This run uses the ASAP7 PDK with modified .lib files. The gates' delay, capacitance and power values were changed, so the results differ from those of the original ASAP7. The other PDK files (.lef, .gds, wire RC) are unchanged.

## src/rtl/shared_arbiter.sv

```systemverilog
// Two-requester round-robin front end sharing one W-bit adder; grant 1 cycle, result 2 cycles after request edge.
// No queueing: requesters hold req until their grant; requests during CALC/DONE wait for IDLE (1 op per 3 cycles).
module shared_arbiter #(
   parameter int W = 1
) (
   input  logic         clk,
   input  logic         rst_n,
   input  logic         req0,
   input  logic [W-1:0] a0,
   input  logic [W-1:0] b0,
   input  logic         req1,
   input  logic [W-1:0] a1,
   input  logic [W-1:0] b1,
   output logic         gnt0,
   output logic         gnt1,
   output logic         sel,
   output logic         busy,
   output logic         done0,
   output logic         done1,
   output logic [W:0]   sum
);

   typedef enum logic [1:0] {IDLE, CALC, DONE} state_t;

   state_t       state_q;
   logic         last_q;
   logic         sel_q;
   logic         busy_q;
   logic         gnt0_q, gnt1_q;
   logic         done0_q, done1_q;
   logic [W-1:0] op_a_q, op_b_q;
   logic [W:0]   sum_q;

   logic         any_req;
   logic         win;
   logic [W-1:0] mux_a, mux_b;
   logic [W:0]   add_res;

   // On a tie the requester that did not win last time goes; a lone request always wins.
   assign any_req = req0 | req1;
   assign win     = (req0 & req1) ? ~last_q : req1;
   assign mux_a   = win ? a1 : a0;
   assign mux_b   = win ? b1 : b0;
   assign add_res = {1'b0, op_a_q} + {1'b0, op_b_q};

   always_ff @(posedge clk or negedge rst_n) begin
      if (!rst_n) begin
         state_q <= IDLE;
         last_q  <= 1'b1;
         sel_q   <= 1'b0;
         busy_q  <= 1'b0;
         gnt0_q  <= 1'b0;
         gnt1_q  <= 1'b0;
         done0_q <= 1'b0;
         done1_q <= 1'b0;
         op_a_q  <= '0;
         op_b_q  <= '0;
         sum_q   <= '0;
      end else begin
         case (state_q)
            IDLE: begin
               if (any_req) begin
                  op_a_q  <= mux_a;
                  op_b_q  <= mux_b;
                  sel_q   <= win;
                  last_q  <= win;
                  gnt0_q  <= ~win;
                  gnt1_q  <= win;
                  busy_q  <= 1'b1;
                  state_q <= CALC;
               end
            end
            CALC: begin
               sum_q   <= add_res;
               done0_q <= ~sel_q;
               done1_q <= sel_q;
               gnt0_q  <= 1'b0;
               gnt1_q  <= 1'b0;
               state_q <= DONE;
            end
            DONE: begin
               done0_q <= 1'b0;
               done1_q <= 1'b0;
               busy_q  <= 1'b0;
               state_q <= IDLE;
            end
            default: begin
               busy_q  <= 1'b0;
               state_q <= IDLE;
            end
         endcase
      end
   end

   assign gnt0  = gnt0_q;
   assign gnt1  = gnt1_q;
   assign sel   = sel_q;
   assign busy  = busy_q;
   assign done0 = done0_q;
   assign done1 = done1_q;
   assign sum   = sum_q;

endmodule

```

## config.mk

```make
export PLATFORM = asap7
export DESIGN_NAME = shared_arbiter
export DESIGN_NICKNAME = d
export VERILOG_FILES = /design/src/rtl/shared_arbiter.sv
export SDC_FILE = /design/constraint.sdc
export NUM_CORES = 1
export LEC_CHECK = 0
export BUFFER_PORTS_ARGS = -buffer_cell BUFx3_ASAP7_75t_R
export CAP_MARGIN = 30
export CORE_MARGIN = 2
export CORE_UTILIZATION = 52
export CORNER = WC
export DETAILED_ROUTE_END_ITERATION = 8
export PLACE_DENSITY = 0.82
export SETUP_SLACK_MARGIN = 2.0
export SYNTH_ARGS = -nofsm -noshare
export SYNTH_HDL_FRONTEND = slang
export SYNTH_SLANG_ARGS = --single-unit
export WC_NLDM_LIB_FILES = /design/modified/asap7sc7p5t_AO_RVT_SS_nldm_211120.lib /design/modified/asap7sc7p5t_INVBUF_RVT_SS_nldm_220122.lib /design/modified/asap7sc7p5t_OA_RVT_SS_nldm_211120.lib /design/modified/asap7sc7p5t_SIMPLE_RVT_SS_nldm_211120.lib /design/modified/asap7sc7p5t_SEQ_RVT_SS_nldm_220123.lib
```

## constraint.sdc

```tcl
# times in ps, capacitances in fF
create_clock -name clk -period 260 [get_ports clk]
set_input_delay 52 -clock clk [delete_from_list [all_inputs] [get_ports clk]]
set_output_delay 52 -clock clk [all_outputs]
set_load 2 [all_outputs]
```

## asap7_excerpts/config.mk

```make
# From asap7/config.mk (excerpt)
# A value set with ?= is a default, which the design's own settings replace.
export DONT_USE_CELLS          = *x1p*_ASAP7* *xp*_ASAP7*
export DONT_USE_CELLS          += SDF* ICG*
export IO_PLACER_H             ?= M4
export IO_PLACER_V             ?= M5
export PLACE_DENSITY ?= 0.60
export MIN_ROUTING_LAYER       ?= M2
export MIN_CLK_ROUTING_LAYER   ?= M4
export MAX_ROUTING_LAYER       ?= M7
```

## asap7_excerpts/tech.lef

```lef
# From asap7/lef/asap7_tech_1x_201209.lef (excerpt)
LAYER M2
  TYPE ROUTING ;
  DIRECTION HORIZONTAL ;
  WIDTH 0.018 ;
  PITCH 0.045 0.036 ;
END M2
LAYER M3
  TYPE ROUTING ;
  DIRECTION VERTICAL ;
  PITCH 0.036 ;
  WIDTH 0.018 ;
END M3
LAYER M4
  TYPE ROUTING ;
  DIRECTION HORIZONTAL ;
  PITCH 0.048 ;
  WIDTH 0.024 ;
END M4
LAYER M5
  TYPE ROUTING ;
  DIRECTION VERTICAL ;
  PITCH 0.048 ;
  WIDTH 0.024 ;
END M5
LAYER M6
  TYPE ROUTING ;
  DIRECTION HORIZONTAL ;
  PITCH 0.064 ;
  WIDTH 0.032 ;
END M6
LAYER M7
  TYPE ROUTING ;
  DIRECTION VERTICAL ;
  PITCH 0.064 ;
  WIDTH 0.032 ;
  TYPE ROUTING ;
  DIRECTION VERTICAL ;
END M7
# From asap7/lef/asap7sc7p5t_28_R_1x_220121a.lef (excerpt)
SITE asap7sc7p5t
  CLASS CORE ;
  SIZE 0.054 BY 0.270 ;
END asap7sc7p5t
```

## asap7_excerpts/setRC.tcl

```tcl
# From asap7/setRC.tcl (excerpt)
# Resistance in kohm and capacitance in fF, per um of wire. Final timing uses extracted values instead.
set_layer_rc -layer M2 -resistance 4.62311E-02 -capacitance 1.84542E-01
set_layer_rc -layer M3 -resistance 3.63251E-02 -capacitance 1.53955E-01
set_layer_rc -layer M4 -resistance 2.03083E-02 -capacitance 1.89434E-01
set_layer_rc -layer M5 -resistance 1.93005E-02 -capacitance 1.71593E-01
set_layer_rc -layer M6 -resistance 1.18619E-02 -capacitance 1.76146E-01
set_layer_rc -layer M7 -resistance 1.25311E-02 -capacitance 1.47030E-01
set_wire_rc -signal -resistance 3.23151E-02 -capacitance 1.73323E-01
set_wire_rc -clock -resistance 5.13971E-02 -capacitance 1.44549E-01
```

## asap7_excerpts/modified/cells.lib

```liberty
/* Modified .lib (not the original ASAP7 values) */
/* Excerpt of the modified library that the flow read. It holds, for a selection of cell families,
   the type with the most total area after synthesis of run 1. Some cells of the worst setup path
   after synthesis of run 1 are included. Some of that path's arcs have their delay table, with only
   the index points near the path's slews and loads. Where several tables fit an arc's edges, the
   slowest sets its delay; tables that set no delay on this path are left out. Further tables are
   examples, with their first few index points only. Units and nominal conditions, the same in each
   file, are given once. Other cells, attributes and tables are omitted. */
/* /design/modified/asap7sc7p5t_AO_RVT_SS_nldm_211120.lib (modified) */
library (asap7sc7p5t_AO_RVT_SS_nldm_211120) {
  delay_model : table_lookup;
  capacitive_load_unit (1,ff);
  leakage_power_unit : "1pW";
  time_unit : "1ps";
  voltage_unit : "1V";
  nom_voltage : 0.63;
  lu_table_template (delay_template_7x7_x1) {
    variable_1 : input_net_transition;
    variable_2 : total_output_net_capacitance;
  }
  cell (AO32x1_ASAP7_75t_R) {
    area : 0.11664;
    leakage_power () {
      value : 2243.72;
    }
    pin (Y) {
      direction : output;
      function : "(A1 * A2 * A3) + (B1 * B2)";
      timing () {
        related_pin : "B1";
        timing_sense : positive_unate;
        timing_type : combinational;
        when : "(A1 * A2 * !A3 * B2)";
        cell_rise (delay_template_7x7_x1) {
          index_1 ("40, 80, 160");
          index_2 ("0.72, 1.44");
          values ( \
            "25.5864, 29.1287", \
            "31.6307, 35.3177", \
            "40.0517, 43.9489" \
          );
        }
      }
    }
    pin (A1) {
      direction : input;
      capacitance : 0.42028;
      rise_capacitance : 0.417695;
      fall_capacitance : 0.42028;
    }
    pin (A2) {
      direction : input;
      capacitance : 0.344569;
      rise_capacitance : 0.344569;
      fall_capacitance : 0.342155;
    }
    pin (A3) {
      direction : input;
      capacitance : 0.388039;
      rise_capacitance : 0.388039;
      fall_capacitance : 0.384601;
    }
    pin (B1) {
      direction : input;
      capacitance : 0.373853;
      rise_capacitance : 0.373853;
      fall_capacitance : 0.373641;
    }
    pin (B2) {
      direction : input;
      capacitance : 0.335785;
      rise_capacitance : 0.335785;
      fall_capacitance : 0.332014;
    }
  }
}
/* /design/modified/asap7sc7p5t_INVBUF_RVT_SS_nldm_220122.lib (modified) */
library (asap7sc7p5t_INVBUF_RVT_SS_nldm_211120) {
  lu_table_template (delay_template_7x7_x1) {
    variable_1 : input_net_transition;
    variable_2 : total_output_net_capacitance;
  }
  power_lut_template (power_template_7x7_x1) {
    variable_1 : input_transition_time;
    variable_2 : total_output_net_capacitance;
  }
  cell (BUFx2_ASAP7_75t_R) {
    area : 0.0729;
    leakage_power () {
      value : 3168.31;
    }
    pin (Y) {
      direction : output;
      function : "A";
    }
    pin (A) {
      direction : input;
      capacitance : 0.62806;
      rise_capacitance : 0.62806;
      fall_capacitance : 0.627905;
    }
  }
  cell (BUFx3_ASAP7_75t_R) {
    area : 0.08748;
    pin (Y) {
      direction : output;
      function : "A";
      timing () {
        related_pin : "A";
        timing_sense : positive_unate;
        timing_type : combinational;
        cell_rise (delay_template_7x7_x1) {
          index_1 ("10, 20");
          index_2 ("1.44, 2.88");
          values ( \
            "19.8771, 23.0721", \
            "23.0716, 26.2455" \
          );
        }
      }
    }
    pin (A) {
      direction : input;
      capacitance : 0.728757;
      rise_capacitance : 0.728693;
      fall_capacitance : 0.728757;
    }
  }
  cell (INVx1_ASAP7_75t_R) {
    area : 0.04374;
    leakage_power () {
      value : 2015.4;
    }
    pin (Y) {
      direction : output;
      function : "!A";
      timing () {
        related_pin : "A";
        timing_sense : negative_unate;
        timing_type : combinational;
        cell_rise (delay_template_7x7_x1) {
          index_1 ("5, 10, 20");
          index_2 ("0.72, 1.44");
          values ( \
            "8.2469, 12.1373", \
            "9.71556, 13.6328", \
            "12.6243, 16.6239" \
          );
        }
      }
      internal_power () {
        related_pin : "A";
        rise_power (power_template_7x7_x1) {
          index_1 ("5, 10");
          index_2 ("0.72, 1.44, 2.88");
          values ( \
            "0.0536919, 0.0545208, 0.05511", \
            "0.0521571, 0.0533385, 0.0540331" \
          );
        }
      }
    }
    pin (A) {
      direction : input;
      capacitance : 0.520889;
      rise_capacitance : 0.520889;
      fall_capacitance : 0.520301;
    }
  }
}
/* /design/modified/asap7sc7p5t_OA_RVT_SS_nldm_211120.lib (modified) */
library (asap7sc7p5t_OA_RVT_SS_nldm_211120) {
  lu_table_template (delay_template_7x7_x1) {
    variable_1 : input_net_transition;
    variable_2 : total_output_net_capacitance;
  }
  cell (OAI21x1_ASAP7_75t_R) {
    area : 0.11664;
    leakage_power () {
      value : 3990.25;
    }
    pin (Y) {
      direction : output;
      function : "(!A1 * !A2) + (!B)";
      timing () {
        related_pin : "B";
        timing_sense : negative_unate;
        timing_type : combinational;
        when : "(!A1 * A2)";
        cell_rise (delay_template_7x7_x1) {
          index_1 ("10, 20");
          index_2 ("1.44, 2.88, 5.76");
          values ( \
            "12.071, 16.7552, 25.8698", \
            "15.6155, 20.2815, 29.4299" \
          );
        }
      }
    }
    pin (A1) {
      direction : input;
      capacitance : 1.26474;
      rise_capacitance : 1.26474;
      fall_capacitance : 1.25273;
    }
    pin (A2) {
      direction : input;
      capacitance : 1.07547;
      rise_capacitance : 1.07547;
      fall_capacitance : 1.07317;
    }
    pin (B) {
      direction : input;
      capacitance : 1.4361;
      rise_capacitance : 1.43497;
      fall_capacitance : 1.4361;
    }
  }
}
/* /design/modified/asap7sc7p5t_SIMPLE_RVT_SS_nldm_211120.lib (modified) */
library (asap7sc7p5t_SIMPLE_RVT_SS_nldm_211120) {
  lu_table_template (delay_template_7x7_x1) {
    variable_1 : input_net_transition;
    variable_2 : total_output_net_capacitance;
  }
  power_lut_template (power_template_7x7_x1) {
    variable_1 : input_transition_time;
    variable_2 : total_output_net_capacitance;
  }
  cell (AND2x4_ASAP7_75t_R) {
    area : 0.1458;
    pin (Y) {
      direction : output;
      function : "(A * B)";
      timing () {
        related_pin : "A";
        timing_sense : positive_unate;
        timing_type : combinational;
        cell_fall (delay_template_7x7_x1) {
          index_1 ("40, 80, 160");
          index_2 ("2.88, 5.76, 11.52");
          values ( \
            "40.3427, 44.8736, 52.6323", \
            "51.875, 56.6561, 64.6472", \
            "67.3352, 72.6077, 81.0316" \
          );
        }
      }
    }
    pin (A) {
      direction : input;
      capacitance : 0.828947;
      rise_capacitance : 0.828947;
      fall_capacitance : 0.811941;
    }
    pin (B) {
      direction : input;
      capacitance : 0.79594;
      rise_capacitance : 0.795471;
      fall_capacitance : 0.79594;
    }
  }
  cell (AND3x1_ASAP7_75t_R) {
    area : 0.08748;
    leakage_power () {
      value : 3332.24;
    }
    pin (Y) {
      direction : output;
      function : "(A * B * C)";
    }
    pin (A) {
      direction : input;
      capacitance : 0.477341;
      rise_capacitance : 0.47593;
      fall_capacitance : 0.477341;
    }
    pin (B) {
      direction : input;
      capacitance : 0.444686;
      rise_capacitance : 0.444686;
      fall_capacitance : 0.436726;
    }
    pin (C) {
      direction : input;
      capacitance : 0.443998;
      rise_capacitance : 0.443998;
      fall_capacitance : 0.434501;
    }
  }
  cell (NAND2x1_ASAP7_75t_R) {
    area : 0.08748;
    leakage_power () {
      value : 1570.65;
    }
    pin (Y) {
      direction : output;
      function : "(!A) + (!B)";
      timing () {
        related_pin : "A";
        timing_sense : negative_unate;
        timing_type : combinational;
        cell_rise (delay_template_7x7_x1) {
          index_1 ("5, 10");
          index_2 ("0.72, 1.44");
          values ( \
            "14.3414, 18.8888", \
            "15.9167, 20.5032" \
          );
        }
      }
      internal_power () {
        related_pin : "B";
        rise_power (power_template_7x7_x1) {
          index_1 ("5, 10");
          index_2 ("0.72, 1.44");
          values ( \
            "0.140899, 0.145306", \
            "0.135112, 0.14063" \
          );
        }
      }
    }
    pin (A) {
      direction : input;
      capacitance : 1.16537;
      rise_capacitance : 1.16537;
      fall_capacitance : 1.12445;
    }
    pin (B) {
      direction : input;
      capacitance : 1.1648;
      rise_capacitance : 1.16468;
      fall_capacitance : 1.1648;
    }
  }
  cell (OR4x1_ASAP7_75t_R) {
    area : 0.10206;
    leakage_power () {
      value : 1694.04;
    }
    pin (Y) {
      direction : output;
      function : "(A) + (B) + (C) + (D)";
      timing () {
        related_pin : "A";
        timing_sense : positive_unate;
        timing_type : combinational;
        cell_rise (delay_template_7x7_x1) {
          index_1 ("5, 10");
          index_2 ("0.72, 1.44, 2.88");
          values ( \
            "17.3999, 21.8045, 30.2427", \
            "19.0913, 23.4968, 31.981" \
          );
        }
      }
    }
    pin (A) {
      direction : input;
      capacitance : 0.670325;
      rise_capacitance : 0.670325;
      fall_capacitance : 0.666916;
    }
    pin (B) {
      direction : input;
      capacitance : 0.616955;
      rise_capacitance : 0.609212;
      fall_capacitance : 0.616955;
    }
    pin (C) {
      direction : input;
      capacitance : 0.612082;
      rise_capacitance : 0.602516;
      fall_capacitance : 0.612082;
    }
    pin (D) {
      direction : input;
      capacitance : 0.635185;
      rise_capacitance : 0.623502;
      fall_capacitance : 0.635185;
    }
  }
  cell (TIEHIx1_ASAP7_75t_R) {
    area : 0.04374;
    leakage_power () {
      value : 2.9003;
    }
    pin (H) {
      direction : output;
      function : "1";
    }
  }
  cell (XOR2x2_ASAP7_75t_R) {
    area : 0.16038;
    leakage_power () {
      value : 5529.77;
    }
    pin (Y) {
      direction : output;
      function : "(A * !B) + (!A * B)";
      timing () {
        related_pin : "A";
        timing_sense : positive_unate;
        timing_type : combinational;
        when : "!B";
        cell_rise (delay_template_7x7_x1) {
          index_1 ("5, 10, 20");
          index_2 ("1.44, 2.88, 5.76");
          values ( \
            "19.438, 23.0308, 29.2211", \
            "20.2951, 23.8802, 30.0662", \
            "21.7715, 25.3565, 31.5326" \
          );
        }
      }
    }
    pin (A) {
      direction : input;
      capacitance : 0.838782;
      rise_capacitance : 0.775672;
      fall_capacitance : 0.838782;
    }
    pin (B) {
      direction : input;
      capacitance : 0.892144;
      rise_capacitance : 0.892144;
      fall_capacitance : 0.88422;
    }
  }
}
/* /design/modified/asap7sc7p5t_SEQ_RVT_SS_nldm_220123.lib (modified) */
library (asap7sc7p5t_SEQ_RVT_SS_nldm_220123) {
  lu_table_template (delay_template_7x7) {
    variable_1 : input_net_transition;
    variable_2 : total_output_net_capacitance;
  }
  power_lut_template (passive_power_template_7x1) {
    variable_1 : input_transition_time;
  }
  cell (DFFASRHQNx1_ASAP7_75t_R) {
    area : 0.37908;
    leakage_power () {
      value : 5766.32;
    }
    pin (QN) {
      direction : output;
      function : "IQN";
      timing () {
        related_pin : "CLK";
        timing_sense : non_unate;
        timing_type : rising_edge;
        cell_fall (delay_template_7x7) {
          index_1 ("5, 10, 20");
          index_2 ("2.88, 5.76, 11.52");
          values ( \
            "89.3488, 107.022, 135.115", \
            "90.945, 108.606, 136.73", \
            "94.1124, 111.781, 139.888" \
          );
        }
      }
    }
    pin (CLK) {
      direction : input;
      capacitance : 0.381904;
      rise_capacitance : 0.381904;
      fall_capacitance : 0.381388;
      internal_power () {
        when : "(!D * !RESETN * !SETN * !QN)";
        rise_power (passive_power_template_7x1) {
          index_1 ("5, 10, 20");
          values ( \
            "0.133729, 0.132738, 0.13117" \
          );
        }
      }
    }
    pin (D) {
      direction : input;
      capacitance : 0.464474;
      rise_capacitance : 0.464474;
      fall_capacitance : 0.45909;
    }
    pin (RESETN) {
      direction : input;
      capacitance : 0.619542;
      rise_capacitance : 0.619542;
      fall_capacitance : 0.616938;
    }
    pin (SETN) {
      direction : input;
      capacitance : 0.903241;
      rise_capacitance : 0.903241;
      fall_capacitance : 0.902792;
    }
    ff (IQN,IQNN) {
      clear : "!SETN";
      clocked_on : "CLK";
      next_state : "!D";
      preset : "!RESETN";
    }
  }
}
```

The following results are with the modified .lib, not the original.
== Word level (Yosys, flattened, before mapping) ==
Cells that the tools add are included.

* Bits in registers: 13
* Latch bits: 0
* RAM bits: 0
* ROM bits: 0
* Output and inout bits: 8
* Word-level logic and storage cells: 40
* Memories kept: 0

* Add/subtract/negate cells: 1
* Multiply operators: 0
* Divide/modulo/power cells: 0
* Magnitude comparators: 0
* Eq/ne operators: 3
* Shift-type cells: 0
* Muxes and demuxes: 13
* Bitwise gates (word level): 6
* Reductions and logical operators: 6

{| class="wikitable"
|+ Operators with widths
! operator !! count
|-
| $pmux W1 S2 || 5
|-
| $mux W1 || 6
|-
| $reduce_and A2 Y1 || 3
|-
| $not A1 Y1 || 4
|-
| $pmux W2 S2 || 1
|-
| $reduce_bool A2 Y1 || 2
|-
| $add A1 B1 Y2 || 1
|-
| $eq A2 B1 Y1 const B || 1
|-
| $eq A2 B2 Y1 const B || 1
|-
| $logic_not A2 Y1 || 1
|-
| $mux W2 || 1
|-
| $ne A2 B2 Y1 const B || 1
|-
| $and A1 B1 Y1 || 1
|-
| $or A1 B1 Y1 || 1
|}

== Logic depth before layout (Yosys ltp) ==
Gate-level depths: netlist of run 1.

* Word-level depth: 5
* Gate-level depth with buffers: 5

== Worst setup path before layout of run 1 ==
Ideal clock, no wire load.

* Path kind: reg2reg
* From: register state_q[0]
* To: register sel_q (netlist: sel)
* Setup time: 27.9 ps
* Arrival: 221.2 ps
* Data required time: 232.1 ps
* Slack: 10.9 ps
* Cell stages (with the launch flop): 5
* Path buffers: 1
* Period minus slack after synthesis: 249.1 ps
* Cell sequence: DFFASRHQNx1 > AND2x4 > OAI21x1 > AO32x1 > BUFx3

* Cells in the longest elaborated chain, start to end: 2

{| class="wikitable"
|+ RTL lines
! item !! line !! source
|-
| start, declared || 25 || <nowiki>state_t state_q;</nowiki>
|-
| start signal, assigned || 48 || <nowiki>state_q <= IDLE;</nowiki>
|-
| start signal, assigned || 70 || <nowiki>state_q <= CALC;</nowiki>
|-
| start signal, assigned || 79 || <nowiki>state_q <= DONE;</nowiki>
|-
| $logic_not A2 Y1 || 60 || <nowiki>case (state_q)</nowiki>
|-
| $reduce_and A2 Y1 (no source line) || -- ||
|-
| end signal, assigned || 65 || <nowiki>sel_q <= win;</nowiki>
|-
| end, declared || 27 || <nowiki>logic sel_q;</nowiki>
|}

No other way between the ends.
A chain may end at the register's enable or synchronous reset.

== Worst setup path after layout of run 1 ==
* From: register sel_q (netlist: sel)
* To: output port sel

{| class="wikitable"
|+ RTL lines
! item !! line !! source
|-
| end, declared || 16 || <nowiki>output logic sel,</nowiki>
|}

No word-level cell between the ends.

== Cells and area after synthesis of run 1, for the excerpt's cell types ==
{| class="wikitable"
|+ Instances and area
! library cell !! count !! area (um^2)
|-
| DFFASRHQNx1 || 13 || 4.928
|-
| NAND2x1 || 6 || 0.525
|-
| INVx1 || 11 || 0.481
|-
| OAI21x1 || 4 || 0.467
|-
| AO32x1 || 3 || 0.350
|-
| BUFx2 || 4 || 0.292
|-
| AND3x1 || 2 || 0.175
|-
| XOR2x2 || 1 || 0.160
|-
| AND2x4 || 1 || 0.146
|-
| OR4x1 || 1 || 0.102
|-
| BUFx3 || 1 || 0.087
|-
| TIEHIx1 || 1 || 0.044
|-
| types not in the excerpt (10) || 16 || 1.750
|-
| all cells || 64 || 9.506
|}

== Slew, load and delay along the worst setup path after synthesis of run 1 ==
Ideal clock, no wire load.

* Path kind: reg2reg
* Clock arrival at the launching flip-flop: 0.0 ps

{| class="wikitable"
|+ Arc by arc
! library cell !! timing arc !! edges !! slew at the input (ps) !! fanout !! load (fF) !! arc delay (ps)
|-
| DFFASRHQNx1 || CLK -> QN || rise -> fall || 0.0 || 7 || 4.04 || 94.9
|-
| AND2x4 || A -> Y || fall -> fall || 61.0 || 6 || 3.78 || 47.9
|-
| OAI21x1 || B -> Y || fall -> rise || 18.3 || 6 || 5.31 || 27.4
|-
| AO32x1 || B1 -> Y || rise -> rise || 83.9 || 1 || 0.73 || 32.1
|-
| BUFx3 || A -> Y || rise -> rise || 14.0 || 1 || 0.46 || 19.0
|}

* Arrival: 221.2 ps
* Data required time: 232.1 ps
* Slack: 10.9 ps

The following results are with the modified .lib, not the original.
==> results of run 1 <==
-- area by class of cell --
type                            instances  area share, %
Inverter                               12           4.40
Clock buffer                            3           1.79
Clock inverter                          1          0.357
Timing Repair Buffer                   19           13.1
Multi-Input combinational cell         32           28.3
Sequential cell                        13           40.2
Tap cell                               30           7.14
Tie cell                               13           4.64
-- logic make-up after synthesis --
group,synth area share (%)
simple gates,11.8
buf+inv,11.2
flops,51.8
compound gates,23.0
other cells,0.460
xor+xnor,1.69
-- per-layer routing --
metal / wire length [µm] / up-vias / share of wire (%)
M7: 0 / - / 0
M5: 12 / 0 / 7.1
M6: 0 / 0 / 0
M4: 16 / 11 / 9.5
M3: 77 / 26 / 46
M2: 63 / 334 / 37
M1: - / 252 / -
-- stage by stage --
stage	area, µm²	cells	total power [W]	setup WS [ps]	hold slack (ps)
after floorplan	10.0	76	0.000161	10.9	15.2
after global placement	11.9	118	0.000179	34.3	53.6
after detailed placement	11.9	118	0.000182	31.9	53.9
after CTS	12.2	123	0.000203	9.14	13.2
after global routing	12.2	123	0.000211	3.03	14.0
final	12.2	123	0.000201	11.3	13.8
-- timing repair --
action	in CTS	in global routing
setup buffers	0	0
hold endpoints to repair	13	0
hold buffers	1	0
-- sequential cells by signal, indices dropped and copies added, names as in the netlist --
| name | cells |
|---|---|
| done0 | 1 |
| op_b_q | 1 |
| gnt0 | 1 |
| sum | 2 |
| sel | 1 |
| last_q | 1 |
| op_a_q | 1 |
| busy | 1 |
| state_q | 2 |
| gnt1 | 1 |
| done1 | 1 |
-- worst reg2reg max path: cells and delay by family, from the launching register on --
kind / cells / stage delay [ps]
AO/OA/AOI/OAI: 1 / 33
flip-flops: 1 / 94
buffers and inverters: 1 / 35
AND/OR/NAND/NOR: 1 / 43
-- layout by cell type, fill, tap and decap left out --
| master | synthesis | final |
|---|---|---|
| BUFx3 | 1 | 15 |
| DFFASRHQNx1 | 13 | 13 |
| TIEHIx1 | 1 | 13 |
| INVx1 | 11 | 12 |
| BUFx2 | 4 | 7 |
| NAND2x1 | 6 | 6 |
| OAI21x1 | 4 | 4 |
| AO32x1 | 3 | 3 |
| AO21x1 | 3 | 3 |
| AOI21x1 | 3 | 3 |
| OA21x2 | 2 | 2 |
| AND3x1 | 2 | 2 |
| AOI22x1 | 2 | 2 |
| AND2x4 | 1 | 1 |
| AO221x1 | 1 | 1 |
| OA211x2 | 1 | 1 |
| AND2x2 | 1 | 1 |
| OR4x1 | 1 | 1 |
| XOR2x2 | 1 | 1 |
| OR3x1 | 1 | 1 |
| INVx2 | 1 | 1 |
-- power breakdown --
group	total, W	leakage (nW)	switching (W)	internal, W
clock network	0.0000206	5.76	0.0000137	0.00000689
logic	0.000112	122	0.0000630	0.0000488
registers	0.0000682	44.7	0.0000178	0.0000504
-- worst paths after layout --
path	startpoint	end	cells after the start	slack, ps
min reg2reg	op_b_q	op_b_q	1	73
max reg2reg	state_q[0]	sum[0]	3	30
min in group asynchronous	rst_n	gnt1	2	16
max in group asynchronous	rst_n	last_q	2	211
min	b1	op_b_q	3	14
max	sel	sel	2	11
==> flow_metrics.env, run 1 <==
export IMPL_critPathTopFamily="flip-flops"
export IMPL_clock_skew_ps=3.78
export IMPL_clkTransAtPathRegs_ps=29
export IMPL_powerDensity_nw_per_um2=16400
export IMPL_gp_congestion=0.506
export IMPL_slew_violations=0
export IMPL_dr_first_iter_drc_count=20
export IMPL_antenna_left=0
export IMPL_dpl_hpwl_um=142
export IMPL_rsz0062_at_grt="no"
export IMPL_start_kind="register"
export IMPL_dieWidth_um=8.28
export IMPL_finalCritPeriodShare_pct=95.7
export IMPL_nNetsFinal=102
export IMPL_wl_per_cell_um=1.37
export IMPL_synthFlopType="DFFASRHQNx1"
export IMPL_first_global_vias=632
export IMPL_root_buffer="BUFx2"
export IMPL_cts_tree="done"
export IMPL_syn_inst=64
export IMPL_ys_async_sr_fraction_pct=100
export IMPL_die_area_um2=68.5
export IMPL_dr_pass1_iters=2
export IMPL_via_per_inst=5.07
export IMPL_fillCellCount=88
export IMPL_final_setup_viol_count=0
export IMPL_drive_above_1_share_pct=31.2
export IMPL_yosys_area_top_type="DFFASRHQNx1"
export IMPL_route_final_wire_length_um=169
export IMPL_hold_viol=0
export IMPL_synth_seq_cells=13
export IMPL_die_h_um=8.28
export IMPL_fmax_mhz=4020
export IMPL_crit_type="register to output pin"
export IMPL_drc=0
export IMPL_slowest_delay_ps=87
export IMPL_via_count=623
export IMPL_ir_drop_uv=5690
export IMPL_grt_pass1_wl_um=282
export IMPL_use_m4_pct=1.93
export IMPL_path_cells="INVx1 > BUFx3"
export IMPL_grt_usage_pct=3.25
export IMPL_status="finished clean"
export IMPL_cts_buffers=3
export IMPL_clock_latency_ps=51
export IMPL_rows=15
export IMPL_crit_buf_inv=2
export IMPL_crit_path_max_fanout=3
export IMPL_gr_max_usage_layer="M2"
export IMPL_crit_arrival_ps=197
export IMPL_netlist_cell_type_count=22
export IMPL_clock_sinks=13
export IMPL_regArea_um2=4.93
export IMPL_m2_usage_pct=6.21
export IMPL_cp_data_required_time_ps=208
export IMPL_initial_utilization_pct=55.7
export IMPL_antenna_cells=0
export IMPL_port_buffer_count=15
export IMPL_coreArea_um2=17.1
export IMPL_min_path_type="input port to register"
export IMPL_fin_crit_ps=249
export IMPL_netlist_area_leader_share_pct=51.8
export IMPL_synth_area_um2=9.51
export IMPL_post_cts_resized=0
export IMPL_multiInputGateArea_um2=3.47
export IMPL_seq_area_frac_synth_pct=51.8
export IMPL_clock_path_buffers=2
export IMPL_yosysMostFrequentCell="DFFASRHQNx1"
export IMPL_boundaryPins=16
export IMPL_max_cap_violations=0
export IMPL_crit_path_end_kind="output pin"
export IMPL_use_m3_pct=5.89
export IMPL_fin_setup_tns_ps=0
export IMPL_avgSynthCellArea_um2=0.149
export IMPL_cts_htree_levels=1
export IMPL_worst_slew_pin_slew_ps=94.1
export IMPL_synth_warnings=1
export IMPL_grt_start_max_net_pins=14
export IMPL_leakagePower_nw=172
export IMPL_overflow=0
export IMPL_synthTopCellsByCount="DFFASRHQNx1, INVx1, NAND2x1, BUFx2, OAI21x1"
export IMPL_final_core_util_pct=71.8
export IMPL_synth_area_leaders="DFFASRHQNx1, NAND2x1, INVx1"
export IMPL_crit_path_top_delay_cell="DFFASRHQNx1"
export IMPL_maxSlewHeadroom_pct=70.6
export IMPL_area_growth_synth_to_final_pct=28.8
Note: power is estimated with default switching activity, not from simulation.
==> inputs of run 2 (changes only) <==
Settings changed: CELL_PAD_IN_SITES_DETAIL_PLACEMENT set to 1, CELL_PAD_IN_SITES_GLOBAL_PLACEMENT set to 2, CORE_ASPECT_RATIO set to 1.1, CORE_UTILIZATION 52 to 35.
The following results are with the modified .lib, not the original.
==> run 2 against run 1 <==
  * Clock-buffer cell count is the same
  * Largest cell class unchanged
  * Critical path depth did not move
  * Sequential power hardly changed
  * Combinational power is essentially flat
  * Largest power group unchanged
  * First-iteration DRC count grew 65%
  * Die area increased by 24%
  * Cell count grew 7.3%
==> flow_metrics.env, run 2 (synthesized netlist as in run 1, its figures left out) <==
export IMPL_status="finished clean"
export IMPL_final_setup_viol_count=0
export IMPL_switchingPower_w=0.0000955
export IMPL_multiInputGateArea_um2=3.47
export IMPL_powerDensity_nw_per_um2=16100
export IMPL_first_global_vias=645
export IMPL_antenna_left=0
export IMPL_p_int_w=0.000107
export IMPL_root_buffer="BUFx2"
export IMPL_die_h_um=9.47
export IMPL_worst_slew_pin_slew_ps=91.1
export IMPL_coreArea_um2=25.2
export IMPL_final_common_cell="BUFx3"
export IMPL_dr_pass1_iters=2
export IMPL_boundaryPins=16
export IMPL_port_buffer_count=15
export IMPL_swShare_pct=47.1
export IMPL_clock_sinks=13
export IMPL_grt_pass1_wl_um=309
export IMPL_crit_buf_inv=2
export IMPL_fin_setup_tns_ps=0
export IMPL_crit_path_end_kind="output pin"
export IMPL_drive_above_1_share_pct=31.9
export IMPL_crit_path_top_delay_cell="DFFASRHQNx1"
export IMPL_drc=0
export IMPL_leakagePower_nw=174
export IMPL_slew_violations=0
export IMPL_pre_cts_ws_ps=25.4
export IMPL_clock_path_buffers=2
export IMPL_via_per_inst=4.96
export IMPL_min_path_type="input port to register"
export IMPL_route_final_wire_length_um=189
export IMPL_area_growth_synth_to_final_pct=32.1
export IMPL_clock_skew_ps=3.58
export IMPL_wl_per_cell_um=1.43
export IMPL_cts_buffers=3
export IMPL_gp_congestion=0.488
export IMPL_maxSlewHeadroom_pct=71.5
export IMPL_slowest_delay_ps=82
export IMPL_cts_htree_levels=1
export IMPL_antenna_cells=0
export IMPL_nNetsFinal=103
export IMPL_clkTransAtPathRegs_ps=30
export IMPL_ir_drop_uv=7510
export IMPL_rows=19
export IMPL_max_cap_violations=0
export IMPL_crit_arrival_ps=191
export IMPL_via_count=655
export IMPL_regArea_um2=4.93
export IMPL_critPathTopFamily="flip-flops"
export IMPL_fmax_mhz=4120
export IMPL_p_clk_share_pct=10.3
export IMPL_clock_latency_ps=51
export IMPL_fin_crit_ps=243
export IMPL_finalCritPeriodShare_pct=93.5
export IMPL_rsz0062_at_grt="no"
export IMPL_final_cell_mix="BUFx3, DFFASRHQNx1, TIEHIx1, INVx1, BUFx2"
export IMPL_dieWidth_um=8.97
export IMPL_dr_first_iter_drc_count=33
export IMPL_grt_start_max_net_pins=14
export IMPL_p_seq_share_pct=33.8
export IMPL_start_kind="register"
export IMPL_initial_utilization_pct=37.7
export IMPL_cts_tree="done"
export IMPL_path_cells="INVx1 > BUFx3"
export IMPL_overflow=0
export IMPL_crit_type="register to output pin"
export IMPL_fillCellCount=186
export IMPL_dpl_hpwl_um=159
export IMPL_die_area_um2=84.9
export IMPL_setup_slack_ps=17.0
export IMPL_grt_usage_pct=2.86
export IMPL_hold_viol=0
export IMPL_p_comb_share_pct=55.9
export IMPL_cp_data_required_time_ps=208
export IMPL_crit_path_max_fanout=3
[run 2: metrics by stage]
stage / std cells / hold slack [ps] / total power (W) / cell area, µm² / utilization (%)
3_5_place_dp: 126 / 54.5 / 0.000184 / 12.1 / 48.2
2_1_floorplan: 76 / 15.2 / 0.000161 / 10.0 / -
6_report: 132 / 15.0 / 0.000203 / 12.6 / 49.8
5_1_grt: 132 / 14.9 / 0.000214 / 12.6 / 49.8
3_3_place_gp: 126 / 54.0 / 0.000182 / 12.1 / 48.2
4_1_cts: 131 / 14.3 / 0.000205 / 12.5 / 49.5
[run 2: layer usage]
metal / share of wire [%] / wire length, µm / track usage (%) / vias to the layer above
M1: - / - / - / 254
M2: 34 / 64 / 5.76 / 357
M3: 48 / 90 / 5.41 / 37
M4: 13 / 25 / 1.47 / 7
M5: 3.7 / 7 / 1.42 / 0
M6: 0 / 0 / 0 / 0
M7: 0 / 0 / 0 / -
[run 2: power by group through the flow]
stage	Clock, W	Combinational [W]	Sequential [W]
global route	0.0000223	0.000122	0.0000703
floorplan	0	0.0000935	0.0000671
finish	0.0000209	0.000113	0.0000685
global placement	0	0.000113	0.0000692
CTS	0.0000215	0.000114	0.0000693
detailed placement	0	0.000113	0.0000701
[run 2: timing repair]
action | CTS | global route
resized for setup | 0 | 0
setup buffers | 0 | 1
endpoints found under the hold margin | 13 | 0
setup endpoints to repair | 0 | 1
hold buffers | 1 | 0
[run 2: worst min-delay path: cells and delay by family]
family                 cells  cell delay [ps]
AO/OA/AOI/OAI              2               17
buffers and inverters      1               18
[run 2: final timing paths]
path	start	to	slack, ps	cells after the start
worst min-delay path	a1	op_a_q	15	3
max in group asynchronous	rst_n	last_q	211	2
min in group asynchronous	rst_n	gnt1	16	2
worst min register to register	op_a_q	op_a_q	72	1
worst max-delay path	sel	sel	17	2
worst max register to register	state_q[0]	sum[0]	23	3
[run 2: cell type report]
cell class / instances / area share [%]
Clock inverter: 1 / 0.348
Timing Repair Buffer: 20 / 13.4
Sequential cell: 13 / 39.3
Multi-Input combinational cell: 32 / 27.6
Tap cell: 38 / 8.83
Inverter: 12 / 4.30
Tie cell: 13 / 4.53
Clock buffer: 3 / 1.74
==> inputs of run 3 (changes only) <==
Settings changed: CELL_PAD_IN_SITES_DETAIL_PLACEMENT 1 to 0, CELL_PAD_IN_SITES_GLOBAL_PLACEMENT 2 to 1, CORE_UTILIZATION 35 to 42.
The following results are with the modified .lib, not the original.
==> run 3 against run 2 <==
  * Register-to-register slack worse by 8 ps
  * Via count down 4.6%
  * Hold slack worse by 0.66 ps
  * Cell area down 2.0%
  * Power down 1.6%
  * Non-clock buffer count down 2
  * Utilization up 10 points
  * Sequential power up 2%
  * Wire length down 14%
  * Clock power down 2%
  * Cell count down 4.5%
  * Sequential share of layout area up 0.79 points
  * Largest cell class unchanged
  * Largest power group unchanged
==> flow_metrics.env, run 3 (synthesized netlist as in run 1, its figures left out) <==
export IMPL_finalCritPeriodShare_pct=95.4
export IMPL_crit_path_end_kind="output pin"
export IMPL_dr_wl_m3_um=73
export IMPL_crit_buf_inv=2
export IMPL_dpl_hpwl_um=135
export IMPL_clock_latency_ps=51
export IMPL_multiInputGateArea_um2=3.47
export IMPL_final_cell_mix="BUFx3, DFFASRHQNx1, TIEHIx1, INVx1, NAND2x1"
export IMPL_fin_crit_ps=248
export IMPL_fmax_mhz=4030
export IMPL_leakagePower_nw=172
export IMPL_die_h_um=8.99
export IMPL_wl_m2_um=61
export IMPL_worst_slew_pin_slew_ps=91.7
export IMPL_cts_buffers=3
export IMPL_rows=17
export IMPL_via_per_inst=4.96
export IMPL_post_cts_resized=0
export IMPL_reg2reg_from="state_q[0]"
export IMPL_crit_path_max_fanout=3
export IMPL_rsz0062_at_grt="no"
export IMPL_grt_start_max_net_pins=14
export IMPL_rrSetupSlack_ps=15
export IMPL_final_common_cell="BUFx3"
export IMPL_dieWidth_um=8.54
export IMPL_initial_utilization_pct=46.2
export IMPL_final_setup_viol_count=0
export IMPL_fin_setup_tns_ps=0
export IMPL_grt_pass1_wl_um=267
export IMPL_cts_tree="done"
export IMPL_finalInstanceArea_um2=12.3
export IMPL_cp_data_required_time_ps=208
export IMPL_drc=0
export IMPL_hold_viol=0
export IMPL_route_final_wire_length_um=163
export IMPL_wl_per_cell_um=1.29
export IMPL_overflow=0
export IMPL_clock_sinks=13
export IMPL_area_growth_synth_to_final_pct=29.4
export IMPL_regArea_um2=4.93
export IMPL_gp_congestion=0.510
export IMPL_nNetsFinal=101
export IMPL_first_global_vias=598
export IMPL_boundaryPins=16
export IMPL_critPathTopFamily="flip-flops"
export IMPL_start_kind="register"
export IMPL_port_buffer_count=15
export IMPL_p_total_w=0.000199
export IMPL_path_cells="INVx1 > BUFx3"
export IMPL_rr_worst_depth=3
export IMPL_clock_path_buffers=2
export IMPL_fillCellCount=113
export IMPL_coreArea_um2=20.6
export IMPL_final_core_util_pct=59.8
export IMPL_cts_htree_levels=1
export IMPL_slowest_delay_ps=85
export IMPL_antenna_cells=0
export IMPL_dr_pass1_iters=2
export IMPL_placed_area_um2=11.9
export IMPL_maxSlewHeadroom_pct=71.3
export IMPL_antenna_left=0
export IMPL_highest_layer="M5"
export IMPL_grt_usage_pct=2.84
export IMPL_max_cap_violations=0
export IMPL_ir_drop_uv=5290
export IMPL_wl_m4_um=23
export IMPL_slew_violations=0
export IMPL_dr_first_iter_drc_count=27
export IMPL_crit_arrival_ps=196
export IMPL_crit_type="register to output pin"
export IMPL_die_area_um2=76.7
export IMPL_min_path_type="input port to async pin"
export IMPL_clock_skew_ps=3.94
export IMPL_root_buffer="BUFx2"
export IMPL_clkTransAtPathRegs_ps=29
export IMPL_r2r_end="sel"
export IMPL_powerDensity_nw_per_um2=16200
export IMPL_drive_above_1_share_pct=30.4
export IMPL_status="finished clean"
export IMPL_via_count=625
export IMPL_crit_path_top_delay_cell="DFFASRHQNx1"
run 3: cell types whose count changed in the layout (fill, tap and decap cells not counted):
| cell | delta |
|---|---|
| BUFx2 | -3 |
| BUFx3 | +1 |
run 3: routing by layer:
layer | GRT usage, % | vias to the layer above
M2 | 5.74 | 331
M4 | 2.28 | 9
M3 | 4.91 | 35
M5 | 1.15 | 0
M7 | 0 | -
M1 | - | 250
M6 | 0 | 0
run 3: cell type report:
class / count / share of cell area, %
clock inverter: 1 / 0.355
tie: 13 / 4.62
inverter: 12 / 4.38
tap: 34 / 8.06
multi-input combinational: 32 / 28.2
sequential: 13 / 40.0
timing repair buffer: 18 / 12.6
clock buffer: 3 / 1.78
run 3: worst max-delay path by stage:
| stage | cells past startpoint | endpoint | slack [ps] | from |
|---|---|---|---|---|
| floorplan | 4 | sel | 11 | state_q[0] |
| global placement | 3 | sum[0] | 20 | state_q[0] |
| detailed placement | 3 | sum[0] | 18 | state_q[0] |
| CTS | 2 | sel | 5 | sel |
| global route | 2 | sel | 4 | sel |
| finish | 2 | sel | 12 | sel |
run 3: what timing repair did:
item / CTS / global route
hold buffers: 1 / 0
endpoints found under the hold margin: 13 / 0
setup buffers: 0 / 1
setup endpoints to repair: 0 / 1
run 3: stage by stage:
step	hold WS [ps]	setup slack (ps)	instances
finish	14.3	12.0	126
CTS	13.7	5.34	125
global placement	54.2	20.1	120
floorplan	15.2	10.9	76
detailed placement	53.7	18.0	120
global route	12.3	4.20	126
run 3: power breakdown:
group	internal, W	switching (W)
Clock	0.00000688	0.0000136
Sequential	0.0000504	0.0000196
Combinational	0.0000483	0.0000605
run 3: worst reg2reg max path, delay by kind of cell, from the launching register on:
kind / cells / stage delay (ps)
AND/OR/NAND/NOR: 1 / 52
flip-flops: 1 / 107
AO/OA/AOI/OAI: 2 / 63
